### src/rtl/axil_bram_bridge.sv
// AXI4-Lite slave bridging host register traffic onto one single-port BRAM port.
// Ports: s_axil_* AXI-Lite slave; mem_* BRAM host port. Option: AXIL_BRIDGE_RANGE_CHK_EN.
module axil_bram_bridge #(
  parameter int ADDR_W = 16
) (
  input  logic              clk,
  input  logic              rst,
  input  logic [31:0]       s_axil_awaddr,
  input  logic              s_axil_awvalid,
  output logic              s_axil_awready,
  input  logic [31:0]       s_axil_wdata,
  input  logic [3:0]        s_axil_wstrb,
  input  logic              s_axil_wvalid,
  output logic              s_axil_wready,
  output logic [1:0]        s_axil_bresp,
  output logic              s_axil_bvalid,
  input  logic              s_axil_bready,
  input  logic [31:0]       s_axil_araddr,
  input  logic              s_axil_arvalid,
  output logic              s_axil_arready,
  output logic [31:0]       s_axil_rdata,
  output logic [1:0]        s_axil_rresp,
  output logic              s_axil_rvalid,
  input  logic              s_axil_rready,
  output logic              mem_en,
  output logic [3:0]        mem_we,
  output logic [ADDR_W-3:0] mem_addr,
  output logic [31:0]       mem_wdata,
  input  logic [31:0]       mem_rdata
);

  typedef enum logic [1:0] {
    IDLE     = 2'd0,
    WR_ISSUE = 2'd1,
    RD_ISSUE = 2'd2
  } state_t;

  state_t      state;
  logic [31:0] awaddr_q;
  logic [31:0] araddr_q;
  logic [31:0] wdata_q;
  logic [3:0]  wstrb_q;
  logic        last_wr;
  logic        err_q;

  logic        aw_acc;
  logic        w_acc;
  logic        ar_acc;
  logic [31:0] wr_addr;
  logic [31:0] rd_addr;
  logic [31:0] wr_data;
  logic [3:0]  wr_strb;
  logic        wr_p;
  logic        rd_p;
  logic        wr_gnt;
  logic        rd_gnt;
  logic        wr_bad;
  logic        rd_bad;
  logic        unused_addr;

  // A holding register is full while its ready is low. Requests being
  // accepted this very cycle are forwarded so they can issue at once.
  always_comb begin
    aw_acc  = s_axil_awvalid && s_axil_awready;
    w_acc   = s_axil_wvalid && s_axil_wready;
    ar_acc  = s_axil_arvalid && s_axil_arready;
    wr_addr = s_axil_awready ? s_axil_awaddr : awaddr_q;
    wr_data = s_axil_wready ? s_axil_wdata : wdata_q;
    wr_strb = s_axil_wready ? s_axil_wstrb : wstrb_q;
    rd_addr = s_axil_arready ? s_axil_araddr : araddr_q;
    wr_p    = (!s_axil_awready || aw_acc)
           && (!s_axil_wready || w_acc)
           && !s_axil_bvalid
           && (state != WR_ISSUE);
    rd_p    = (!s_axil_arready || ar_acc)
           && !s_axil_rvalid
           && (state != RD_ISSUE);
    // Round-robin: the side not granted last wins a tie.
    wr_gnt  = wr_p && (!rd_p || !last_wr);
    rd_gnt  = rd_p && !wr_gnt;
`ifdef AXIL_BRIDGE_RANGE_CHK_EN
    wr_bad  = (wr_addr >> ADDR_W) != 32'd0;
    rd_bad  = (rd_addr >> ADDR_W) != 32'd0;
`else
    wr_bad  = 1'b0;
    rd_bad  = 1'b0;
`endif
  end

  // Low address bits (and upper bits without the range check) are dropped.
  assign unused_addr = ^{wr_addr, rd_addr};

  always_ff @(posedge clk or posedge rst) begin
    if (rst) begin
      state          <= IDLE;
      last_wr        <= 1'b0;
      err_q          <= 1'b0;
      awaddr_q       <= '0;
      araddr_q       <= '0;
      wdata_q        <= '0;
      wstrb_q        <= '0;
      s_axil_awready <= 1'b1;
      s_axil_wready  <= 1'b1;
      s_axil_arready <= 1'b1;
      s_axil_bvalid  <= 1'b0;
      s_axil_bresp   <= 2'b00;
      s_axil_rvalid  <= 1'b0;
      s_axil_rresp   <= 2'b00;
      s_axil_rdata   <= '0;
      mem_en         <= 1'b0;
      mem_we         <= '0;
      mem_addr       <= '0;
      mem_wdata      <= '0;
    end else begin
      mem_en <= 1'b0;
      mem_we <= '0;

      if (wr_gnt) begin
        s_axil_awready <= 1'b1;
        s_axil_wready  <= 1'b1;
      end else begin
        if (aw_acc) begin
          s_axil_awready <= 1'b0;
          awaddr_q       <= s_axil_awaddr;
        end
        if (w_acc) begin
          s_axil_wready <= 1'b0;
          wdata_q       <= s_axil_wdata;
          wstrb_q       <= s_axil_wstrb;
        end
      end

      // The read address stays held until its response is taken.
      if (ar_acc) begin
        s_axil_arready <= 1'b0;
        araddr_q       <= s_axil_araddr;
      end else if (s_axil_rvalid && s_axil_rready) begin
        s_axil_arready <= 1'b1;
      end

      if (state == WR_ISSUE) begin
        s_axil_bvalid <= 1'b1;
        s_axil_bresp  <= err_q ? 2'b10 : 2'b00;
      end else if (s_axil_bvalid && s_axil_bready) begin
        s_axil_bvalid <= 1'b0;
      end

      if (state == RD_ISSUE) begin
        s_axil_rvalid <= 1'b1;
        s_axil_rresp  <= err_q ? 2'b10 : 2'b00;
        s_axil_rdata  <= err_q ? 32'd0 : mem_rdata;
      end else if (s_axil_rvalid && s_axil_rready) begin
        s_axil_rvalid <= 1'b0;
      end

      // The port frees after every one-cycle issue, so grant each cycle.
      if (wr_gnt) begin
        state     <= WR_ISSUE;
        last_wr   <= 1'b1;
        err_q     <= wr_bad;
        mem_en    <= !wr_bad;
        mem_we    <= wr_bad ? 4'd0 : wr_strb;
        mem_addr  <= wr_addr[ADDR_W-1:2];
        mem_wdata <= wr_data;
      end else if (rd_gnt) begin
        state    <= RD_ISSUE;
        last_wr  <= 1'b0;
        err_q    <= rd_bad;
        mem_en   <= !rd_bad;
        mem_addr <= rd_addr[ADDR_W-1:2];
      end else begin
        state <= IDLE;
      end
    end
  end

endmodule

### config.mk
export PLATFORM = asap7
export DESIGN_NAME = axil_bram_bridge
export DESIGN_NICKNAME = d
export VERILOG_FILES = /design/src/rtl/axil_bram_bridge.sv
export SDC_FILE = /design/constraint.sdc
export NUM_CORES = 1
export LEC_CHECK = 0
export ABC_AREA = 1
export BUFFER_PORTS_ARGS = -buffer_cell BUFx2_ASAP7_75t_R
export CAP_MARGIN = 20
export CELL_PAD_IN_SITES_DETAIL_PLACEMENT = 0
export CELL_PAD_IN_SITES_GLOBAL_PLACEMENT = 1
export CORE_ASPECT_RATIO = 0.9
export CORE_MARGIN = 2.5
export CORE_UTILIZATION = 38
export CORNER = TC
export DETAILED_ROUTE_END_ITERATION = 16
export PLACE_DENSITY_LB_ADDON = 0.1
export REMOVE_ABC_BUFFERS = 1
export SLEW_MARGIN = 20
export SYNTH_ARGS = -nofsm -noshare
export SYNTH_HDL_FRONTEND = slang
export SYNTH_SLANG_ARGS = --single-unit
### constraint.sdc
# times in ps, capacitances in fF
create_clock -name clk -period 670 [get_ports clk]
set_input_delay 67 -clock clk [delete_from_list [all_inputs] [get_ports clk]]
set_output_delay 67 -clock clk [all_outputs]
set_load 5 [all_outputs]
==> summary.md, run 1 <==
| Metric | Value |
|---|---|
| Status | finished, final reports clean |
| CP Capture Type | register |
| Clk sinks | 155 |
| Setup crit start kind | register |
| Post-route ant nets | 0 |
| CTS tree | built |
| Worst slew margin | 21.04% |
| Final period util | 65.55% |
| Fmax | 2.277 GHz |
| Final setup margin | 230.8 ps |
| Clk slew on worst S/H paths | 16 ps |
| Vias in the first global route | 7487 |
| CTS Root Cell | BUFx4 |
| GRT Total Usage | 6.525% |
| Skew final | 6.597 ps |
| M2 WL | 1073 um |
| Hold Crit Class | primary input to register |
| Fillcell total | 1751 |
| Power share of the clock group | 13.8% |
| Crit path required time | 735 ps |
| Crit path arrival time | 504 ps |
| Internal power | 977.0 uW |
| M4 wire length | 250 um |
| Ant diodes | 0 |
| Psw | 764.8 uW |
| Detailed Routing Iterations Pass 1 | 2 |
| DIE AREA | 506.1 um2 |
| Share of cells above drive strength 1 | 28.71% |
| Cell Rows | 60 |
| DPL Wire Length | 1980 um |
| Register share of total power | 31.5% |
| Setup Viol. Count Final | 0 |
| Post-route DRC | 0 |
| 1st-iter DRT viols | 157 |
| Htree depth | 4 |
| Max Cap Viol | 0 |
| Post-CTS sizing | 0 |
| Fin. Hold Viols | 0 |
| WL/cell | 1.939 um |
| # IOs | 231 |
| First-pass GRT wire length | 4180 um |
| Via count | 8314 |
| Initial Util | 39.09% |
| Register area share after synthesis | 50.53% |
| Dominant cell type by area after synthesis | DFFASRHQNx1 |
| Peak supply drop | 3926 uV |
| Slew @ Worst Pin | 252.7 ps |
| Clk Latency, worst-skew pair | 87 ps |
| Cell Pwr Density | 11720 nW/um2 |
| Placed Cells incl. Taps | 1299 |
| Synthesized area per cell | 0.1329 um2 |
| Syn-to-layout area delta | 27.86% |
| Chip width | 23.44 um |
| Final Hold Slack | 4.485 ps |
| Slew Viols, Final | 0 |
| Setup bufs post-CTS | 0 |
| Synth unique cells | 21 |
| Placeable core area | 297.4 um2 |
| Routed wl M3 | 1219 um |
| Critical path class | register to register |
| GRT overflow | 0 |
| Comb power frac | 54.8% |
| Total wire length | 2752 um |
| RSZ-0062 raised after global routing | false |
| CTS Buffer Depth | 2 |
| Gpl congestion | 0.5271 |
| Top cells by area, synth | DFFASRHQNx1 (51%), AO21x1 (8.1%), NAND2x1 (7.9%) |
| Synth Instances | 875 |
| Largest net degree at the start of global routing | 78 |
| Port bufs | 190 |
| Final nets | 1426 |
| Total chip power | 1.742 mW |
| Vias per Instance | 5.859 |
| CP max FO | 65 |
| Number of synthesis warnings | 1 |
| Num CTS Buffers | 17 |
| Min Tclk post-route | 439.2 ps |
| Leakage | 93.58 nW |
| Flop and latch count out of synthesis | 155 |
| Synth top area share | 50.53% |
| Pre-CTS setup slack | 217.2 ps |
| Sw Ratio | 43.91% |
| Final non-filler cell total | 1419 |
| Synthesized area | 116.3 um2 |
| Die H | 21.59 um |
| Hold buffer count at cts | 72 |
-- cell type report --
class / count / area [um2] / area share [%]
sequential: 155 / 58.76 / 39.52
multi-input combinational: 470 / 44.45 / 29.90
timing repair buffer: 288 / 21.51 / 14.47
inverter: 196 / 8.646 / 5.815
tie: 159 / 6.955 / 4.678
clock buffer: 19 / 3.747 / 2.520
tap: 120 / 3.499 / 2.354
clock inverter: 12 / 1.108 / 0.7453
-- power groups by stage --
stage | combinational [mW] | clock, mW | sequential, mW
after floorplan | 0.760 | 0 | 0.575
final | 0.954 | 0.240 | 0.548
after global placement | 0.945 | 0 | 0.553
after CTS | 0.961 | 0.246 | 0.549
after global routing | 1.01 | 0.253 | 0.556
after detailed placement | 0.951 | 0 | 0.555
-- state kept, by name, summed over array words and instances (netlist names), 2 cells and up --
signal,count
araddr_q,14
awaddr_q,14
mem_addr,14
mem_wdata,32
mem_we,4
s_axil_rdata,32
state,2
wdata_q,32
wstrb_q,4
-- worst max-delay path, cell delays in order, from the launching register on --
cell	delay, ps
DFFASRHQNx1	120
OAI21x1	46
NOR3x1	38
NOR2x2	55
BUFx6f	45
OA21x2	49
-- through the flow --
| step | TNS (ps) | util, % | area [um2] |
|---|---|---|---|
| 2_1_floorplan | -4834 | - | 118.8 |
| 3_3_place_gp | 0 | 46.07 | 137.0 |
| 3_5_place_dp | 0 | 46.12 | 137.2 |
| 4_1_cts | 0 | 49.52 | 147.3 |
| 5_1_grt | 0 | 49.99 | 148.7 |
| 6_report | 0 | 49.99 | 148.7 |
-- layout by cell type (no fill, tap or decap) --
| cell type | instances |
|---|---|
| AND2x2 | 2 |
| AND3x1 | 18 |
| AO21x1 | 108 |
| AO22x1 | 1 |
| AOI21x1 | 30 |
| BUFx10 | 17 |
| BUFx2 | 277 |
| BUFx3 | 5 |
| BUFx4 | 1 |
| BUFx6f | 6 |
| BUFx8 | 1 |
| DFFASRHQNx1 | 155 |
| INVx1 | 193 |
| INVx2 | 2 |
| INVx3 | 4 |
| INVx4 | 4 |
| INVx5 | 2 |
| INVx6 | 3 |
| NAND2x1 | 105 |
| NAND2x2 | 1 |
| NOR2x1 | 103 |
| NOR2x2 | 1 |
| NOR3x1 | 1 |
| OA21x2 | 47 |
| OAI21x1 | 53 |
| TIEHIx1 | 155 |
| TIELOx1 | 4 |
-- layer usage --
metal	up-vias	part of all wire [%]	global-route usage (%)
M3	362	44	12.03
M7	-	0	0
M5	2	7.6	3.093
M1	3309	-	-
M4	137	9.1	3.215
M2	4504	39	13.90
M6	0	0	0
-- cells in the mapped netlist --
| library cell | instances |
|---|---|
| OAI21x1 | 53 |
| INVx2 | 2 |
| NAND2x2 | 1 |
| TIEHIx1 | 1 |
| AO22x1 | 1 |
| BUFx2 | 34 |
| AND3x1 | 18 |
| AND2x2 | 2 |
| NOR2x2 | 1 |
| AO21x1 | 108 |
| INVx1 | 194 |
| BUFx6f | 3 |
| TIELOx1 | 1 |
| NOR2x1 | 103 |
| AOI21x1 | 30 |
| DFFASRHQNx1 | 155 |
| BUFx3 | 10 |
| BUFx4f | 5 |
| NOR3x1 | 1 |
| OA21x2 | 47 |
| NAND2x1 | 105 |
-- worst paths after layout --
kind	from	to	cells past startpoint	slack, ps
max	s_axil_arready	mem_wdata[31]	5	231
min	s_axil_wstrb[3]	wstrb_q[3]	3	4
max reg2reg	s_axil_arready	mem_wdata[31]	5	231
min reg2reg	araddr_q[6]	araddr_q[6]	2	69
max in group asynchronous	rst	s_axil_awready	3	489
min in group asynchronous	rst	s_axil_rdata[6]	2	15
-- cells by family after synthesis --
family	after synthesis	synth area share (%)
DFF	155	50.53
AOI/OAI and AO/OA	239	20.69
other	2	0.07524
and+or+nand+nor	231	17.54
buffers and inverters	248	11.16
Note: power is estimated with default switching activity, not from simulation.
==> run 2: changes to the inputs <==
ABC_AREA = 0   (was 1)
clock period = 363 ps   (was 670 ps; I/O delays follow)
==> run 2 against run 1 <==
Against the previous run: core utilization rose by 4.3 points; critical path depth rose by 1; area after synthesis fell by 6.8%; global-route usage rose by 0.58 points; first-iteration DRC count rose by 16%; setup slack got worse by 180 ps; count of clock-buffer cells in the layout did not move; cell area rose by 1.3%; register-to-register slack got worse by 180 ps.
==> summary.md, run 2 <==
| Metric | Value |
|---|---|
| Commonest cells post-synth | DFFASRHQNx1 (155), NAND2x1 (133), OA21x2 (126) |
| DIE AREA | 479.4 um2 |
| Flop and latch count out of synthesis | 155 |
| CTS Root Cell | BUFx4 |
| DPL Wire Length | 1970 um |
| Status | finished, final reports clean |
| Peak supply drop | 5682 uV |
| Power share of the clock group | 13.6% |
| CP max FO | 37 |
| Leakage | 102.8 nW |
| Number of synthesis warnings | 1 |
| # IOs | 231 |
| Gpl congestion | 0.5292 |
| Die H | 21.02 um |
| Crit path required time | 439 ps |
| Fmax | 3.154 GHz |
| Chip width | 22.80 um |
| Synth unique cells | 24 |
| Comb power frac | 54.0% |
| Clk Latency, worst-skew pair | 85 ps |
| Cell Rows | 58 |
| CTS tree | built |
| Critical path class | register to register |
| Ant diodes | 0 |
| Min Tclk post-route | 317.1 ps |
| Clk slew on worst S/H paths | 18 ps |
| Sw Ratio | 40.13% |
| Simple-Gate Fraction of Synth Area | 12.32% |
| Register area share after synthesis | 54.20% |
| Num CTS Buffers | 17 |
| Final setup margin | 45.90 ps |
| Post-synthesis compound-gate area fraction | 25.57% |
| Setup Viol. Count Final | 0 |
| Top cells by area, synth | DFFASRHQNx1 (54%), OA21x2 (12%), NAND2x1 (11%) |
| Most common cell after layout, fill and taps aside | BUFx2 |
| Post-route ant nets | 0 |
| Port bufs | 190 |
| Detailed Routing Iterations Pass 1 | 4 |
| Top Registers | mem_wdata x32, s_axil_rdata x32, wdata_q x32 |
| Internal power | 1.932 mW |
| Clk sinks | 155 |
| Vias in the first global route | 7876 |
| Syn-to-layout area delta | 38.92% |
| Setup crit start kind | register |
| Adder-cell share of the synthesized area | 0% |
| Placeable core area | 277.4 um2 |
| Largest family of logic cells by synthesized area | compound AO/OA/AOI/OAI gates |
| Count leader, synth | DFFASRHQNx1 |
| Post-synthesis xor/xnor area fraction | 0% |
| Skew final | 5.543 ps |
| Crit path arrival time | 393 ps |
| Final period util | 87.36% |
| Final nets | 1402 |
| Synthesized area | 108.4 um2 |
| Max Cap Viol | 0 |
| Synthesized area per cell | 0.1501 um2 |
| Worst slew margin | 30.19% |
| Share of cells above drive strength 1 | 50.27% |
| GRT overflow | 0 |
| Fin. Hold Viols | 0 |
| Area occupied by registers | 58.76 um2 |
| Initial Util | 39.08% |
| Slew Viols, Final | 0 |
| Slew @ Worst Pin | 223.4 ps |
| Register share of total power | 32.4% |
| Area of the multi-input gates | 41.09 um2 |
| Largest net degree at the start of global routing | 73 |
| First-pass GRT wire length | 4314 um |
| GRT Total Usage | 7.101% |
| CTS Buffer Depth | 2 |
| Via count | 8624 |
| Post-route DRC | 0 |
| Synth Instances | 722 |
| 1st-iter DRT viols | 182 |
| Fillcell total | 1543 |
| Hold Crit Class | primary input to register |
| Psw | 1.295 mW |
| Pre-CTS setup slack | 52.94 ps |
| Setup bufs post-CTS | 0 |
| Synth top area share | 54.20% |
| Total wire length | 2872 um |
| Cell Pwr Density | 21430 nW/um2 |
| Dominant cell type by area after synthesis | DFFASRHQNx1 |
| CP Capture Type | register |
| WL/cell | 2.065 um |
| Ys flop type | DFFASRHQNx1 |
| Most frequent cells in the layout | BUFx2 (401), DFFASRHQNx1 (155), TIEHIx1 (155), NAND2x1 (133), OA21x2 (126) |
| RSZ-0062 raised after global routing | false |
| Total chip power | 3.228 mW |
| Vias per Instance | 6.200 |
| Async SR Flop Fraction | 100.0% |
| Htree depth | 4 |
## run 2: cell types whose count changed after synthesis, sizes merged, moves of 28 or more
cell	previous run	this run
AOI21	30	1
OA211	0	51
INV	196	93
NOR2	104	14
OA21	47	126
OAI21	53	3
NAND2	106	134
AO21	108	68
## run 2: cell families after synthesis
logic type,Yosys count
buffers and inverters,148
flip-flops,155
AO/OA/AOI/OAI,265
AND/OR/NAND/NOR,152
other,2
## run 2: path summary, 6_finish.rpt
path                               startpoint               to  slack, ps  cells past startpoint
worst min-delay path             mem_rdata[6]  s_axil_rdata[6]          7                      4
min in group asynchronous                 rst     mem_wdata[4]         16                      5
worst max register to register  s_axil_wready     mem_wdata[1]         46                      6
worst max-delay path            s_axil_wready     mem_wdata[1]         46                      6
max in group asynchronous                 rst     awaddr_q[10]        212                      6
worst min register to register  mem_wdata[24]    mem_wdata[24]         70                      2
## run 2: final cells by class
class                   instances  area share, %
clock buffers                  19          2.469
clock inverters                12         0.8713
inverters                      93          2.750
multi-input cells             417          27.28
flip-flops and latches        155          39.02
well taps                     116          2.246
tie cells                     159          4.618
repair buffers                420          20.75
## run 2: through the flow
step / TNS (ps) / cells / hold slack (ps) / instance area, um2 / utilization, %
floorplan: -48436 / 824 / 32.28 / 110.9 / -
global placement: 0 / 1149 / 49.41 / 130.2 / 46.94
detailed placement: 0 / 1149 / 49.66 / 130.2 / 46.94
CTS: 0 / 1388 / 1.861 / 150.4 / 54.22
global route: 0 / 1391 / 0.6843 / 150.6 / 54.29
finish: 0 / 1391 / 6.680 / 150.6 / 54.29
## run 2: per-layer routing
metal / share of wire [%] / wire length, um / vias to the layer above / global-route usage [%]
M1: - / - / 3296 / -
M2: 38 / 1079 / 4740 / 14.85
M3: 44 / 1264 / 444 / 12.92
M4: 12 / 335 / 144 / 4.304
M5: 6.7 / 193 / 0 / 3.071
M6: 0 / 0 / 0 / 0
M7: 0 / 0 / - / 0
## run 2: power groups by stage
stage          sequential (mW)  clock [mW]  combinational, mW
6_report                  1.04       0.440               1.74
5_1_grt                   1.06       0.464               1.83
4_1_cts                   1.05       0.449               1.76
3_5_place_dp              1.06           0               1.71
3_3_place_gp              1.05           0               1.71
2_1_floorplan             1.12           0               1.28
## run 2: worst max-delay path, stage by stage (launching register included)
cell         delay (ps)
DFFASRHQNx1          67
OR2x2                31
OA211x2              54
NAND2x2              29
INVx3                36
OA211x2              57
AO21x2               26
## run 2: timing repair
action,CTS,global route
gates resized for setup,0,0
endpoints found under the hold margin,201,3
setup endpoints to repair,0,0
hold buffers,208,3
==> run 3: changes to the inputs <==
CORE_UTILIZATION = 43   (was 38)
clock period = 360 ps   (was 363 ps; I/O delays follow)
==> run 3 against run 2 <==
Against the previous run: combinational power about the same; critical path type unchanged; cell area increased by 0.15%; setup slack better by 5.7 ps; cell count is 0.50% lower; sequential share of layout area decreased by 0.060 points; core utilization grew 6.6 points.
==> summary.md, run 3 (synthesized netlist as in run 2, its figures left out) <==
| Metric | Value |
|---|---|
| Setup TNS Final | 0 ps |
| Setup bufs post-CTS | 0 |
| Htree depth | 4 |
| GRT overflow | 0 |
| CTS Root Cell | BUFx4 |
| Slew Viols, Final | 0 |
| Min Tclk post-route | 308.4 ps |
| Most frequent cells in the layout | BUFx2 (400), DFFASRHQNx1 (155), TIEHIx1 (155), NAND2x1 (133), OA21x2 (126) |
| Clk slew on worst S/H paths | 18 ps |
| Vias per Instance | 6.166 |
| 1st-iter DRT viols | 292 |
| Crit path required time | 436 ps |
| Psw | 1.312 mW |
| GRT Total Usage | 7.624% |
| Num CTS Buffers | 17 |
| First-pass GRT wire length | 4328 um |
| Placeable core area | 247.8 um2 |
| Peak supply drop | 10260 uV |
| Slew @ Worst Pin | 223.0 ps |
| Routed wl M3 | 1240 um |
| CTS tree | built |
| Clk Latency, worst-skew pair | 85 ps |
| Power share of the clock group | 13.9% |
| Leakage | 102.8 nW |
| Fmax | 3.243 GHz |
| M4 usage | 4.553% |
| Largest net degree at the start of global routing | 73 |
| Top Registers | mem_wdata x32, s_axil_rdata x32, wdata_q x32 |
| Cell Rows | 55 |
| Skew final | 5.520 ps |
| Cell Pwr Density | 21600 nW/um2 |
| Post-route ant nets | 0 |
| Critical path class | register to register |
| M4 wire length | 348 um |
| Total wire length | 2758 um |
| WL/cell | 1.993 um |
| # IOs | 231 |
| Max Cap Viol | 0 |
| Register share of total power | 32.3% |
| Detailed Routing Iterations Pass 1 | 4 |
| Vias in the first global route | 8207 |
| Setup Viol. Count Final | 0 |
| Initial Util | 43.75% |
| Post-CTS sizing | 0 |
| M2 WL | 1033 um |
| Port bufs | 190 |
| Via count | 8534 |
| DIE AREA | 436.1 um2 |
| Final nets | 1400 |
| Fin. Hold Viols | 0 |
| Clk sinks | 155 |
| Reg2Reg Depth | 6 |
| Chip width | 21.74 um |
| Gr busiest metal | M2 |
| DPL Wire Length | 1889 um |
| Dpl cell area | 130.0 um2 |
| M2 global-route usage | 16.12% |
| Status | finished, final reports clean |
| Die H | 20.06 um |
| GR Util M3 | 14.45% |
| Crit path arrival time | 385 ps |
| Final period util | 85.67% |
| Setup crit start kind | register |
| Gpl congestion | 0.5262 |
| Share of cells above drive strength 1 | 50.24% |
| Ant diodes | 0 |
| Total chip power | 3.258 mW |
| Worst slew margin | 30.32% |
| CTS Buffer Depth | 2 |
| CP max FO | 37 |
| RSZ-0062 raised after global routing | false |
| Hold Crit Class | primary input to asynchronous set/reset pin |
| Comb power frac | 53.8% |
| Post-route DRC | 0 |
| Most common cell after layout, fill and taps aside | BUFx2 |
| Post-route cell area | 150.8 um2 |
| CP Capture Type | register |
| Sw Ratio | 40.28% |
| Internal power | 1.945 mW |
| Syn-to-layout area delta | 39.14% |
run 3: cell count changes in the layout (fill, tap and decap cells not counted), moves of 2 or more:
cell / previous run / this run
INVx5: 6 / 3
INVx6: 0 / 3
BUFx6f: 6 / 4
INVx3: 5 / 3
run 3: critical path, stage by stage, from the launching register on:
cell and delay (ps):
DFFASRHQNx1 72, OA21x2 26, OA211x2 52, NAND2x2 25
INVx3 34, OA211x2 56, AO21x2 26
run 3: what timing repair did:
| item | CTS | global route |
|---|---|---|
| hold buffers | 207 | 2 |
| hold endpoints to repair | 195 | 2 |
| endpoints found under the setup margin | 0 | 0 |
run 3: power groups by stage:
stage	sequential, mW	clock [mW]	combinational, mW
finish	1.05	0.453	1.75
global route	1.07	0.475	1.85
CTS	1.05	0.461	1.77
detailed placement	1.06	0	1.72
global placement	1.06	0	1.71
floorplan	1.13	0	1.29
run 3: layout make-up:
cell class / instances / area [um2]
Clock buffer: 19 / 3.616
Clock inverter: 13 / 1.968
Fill cell: 1403 / 96.96
Inverter: 93 / 4.141
Multi-Input combinational cell: 417 / 41.09
Sequential cell: 155 / 58.76
Tap cell: 110 / 3.208
Tie cell: 159 / 6.955
Timing Repair Buffer: 418 / 31.10
run 3: final timing paths:
kind	slack [ps]	end	from
worst max register to register	52	mem_wdata[0]	s_axil_bvalid
min in group clk	5	s_axil_rdata[25]	mem_rdata[25]
worst min-delay path	4	mem_wdata[25]	rst
worst min register to register	69	mem_wdata[14]	mem_wdata[14]
max in group asynchronous	228	awaddr_q[5]	rst
worst max-delay path	52	mem_wdata[0]	s_axil_bvalid
run 3: per-layer routing:
layer	vias up	share of wire, %
M7	-	0
M6	0	0
M5	2	4.9
M4	115	13
M3	469	45
M2	4655	37
M1	3293	-
run 3: stage by stage:
stage                     worst slack [ps]  util [%]  std cells  hold WS, ps
after floorplan                     -419.8         -        824        31.98
after global placement               56.80     52.47       1143        49.10
after detailed placement             56.20     52.47       1143        49.36
after CTS                            50.27     60.81       1382       0.7415
after global routing                 41.01     60.87       1384       0.2329
final                                51.61     60.87       1384        3.737
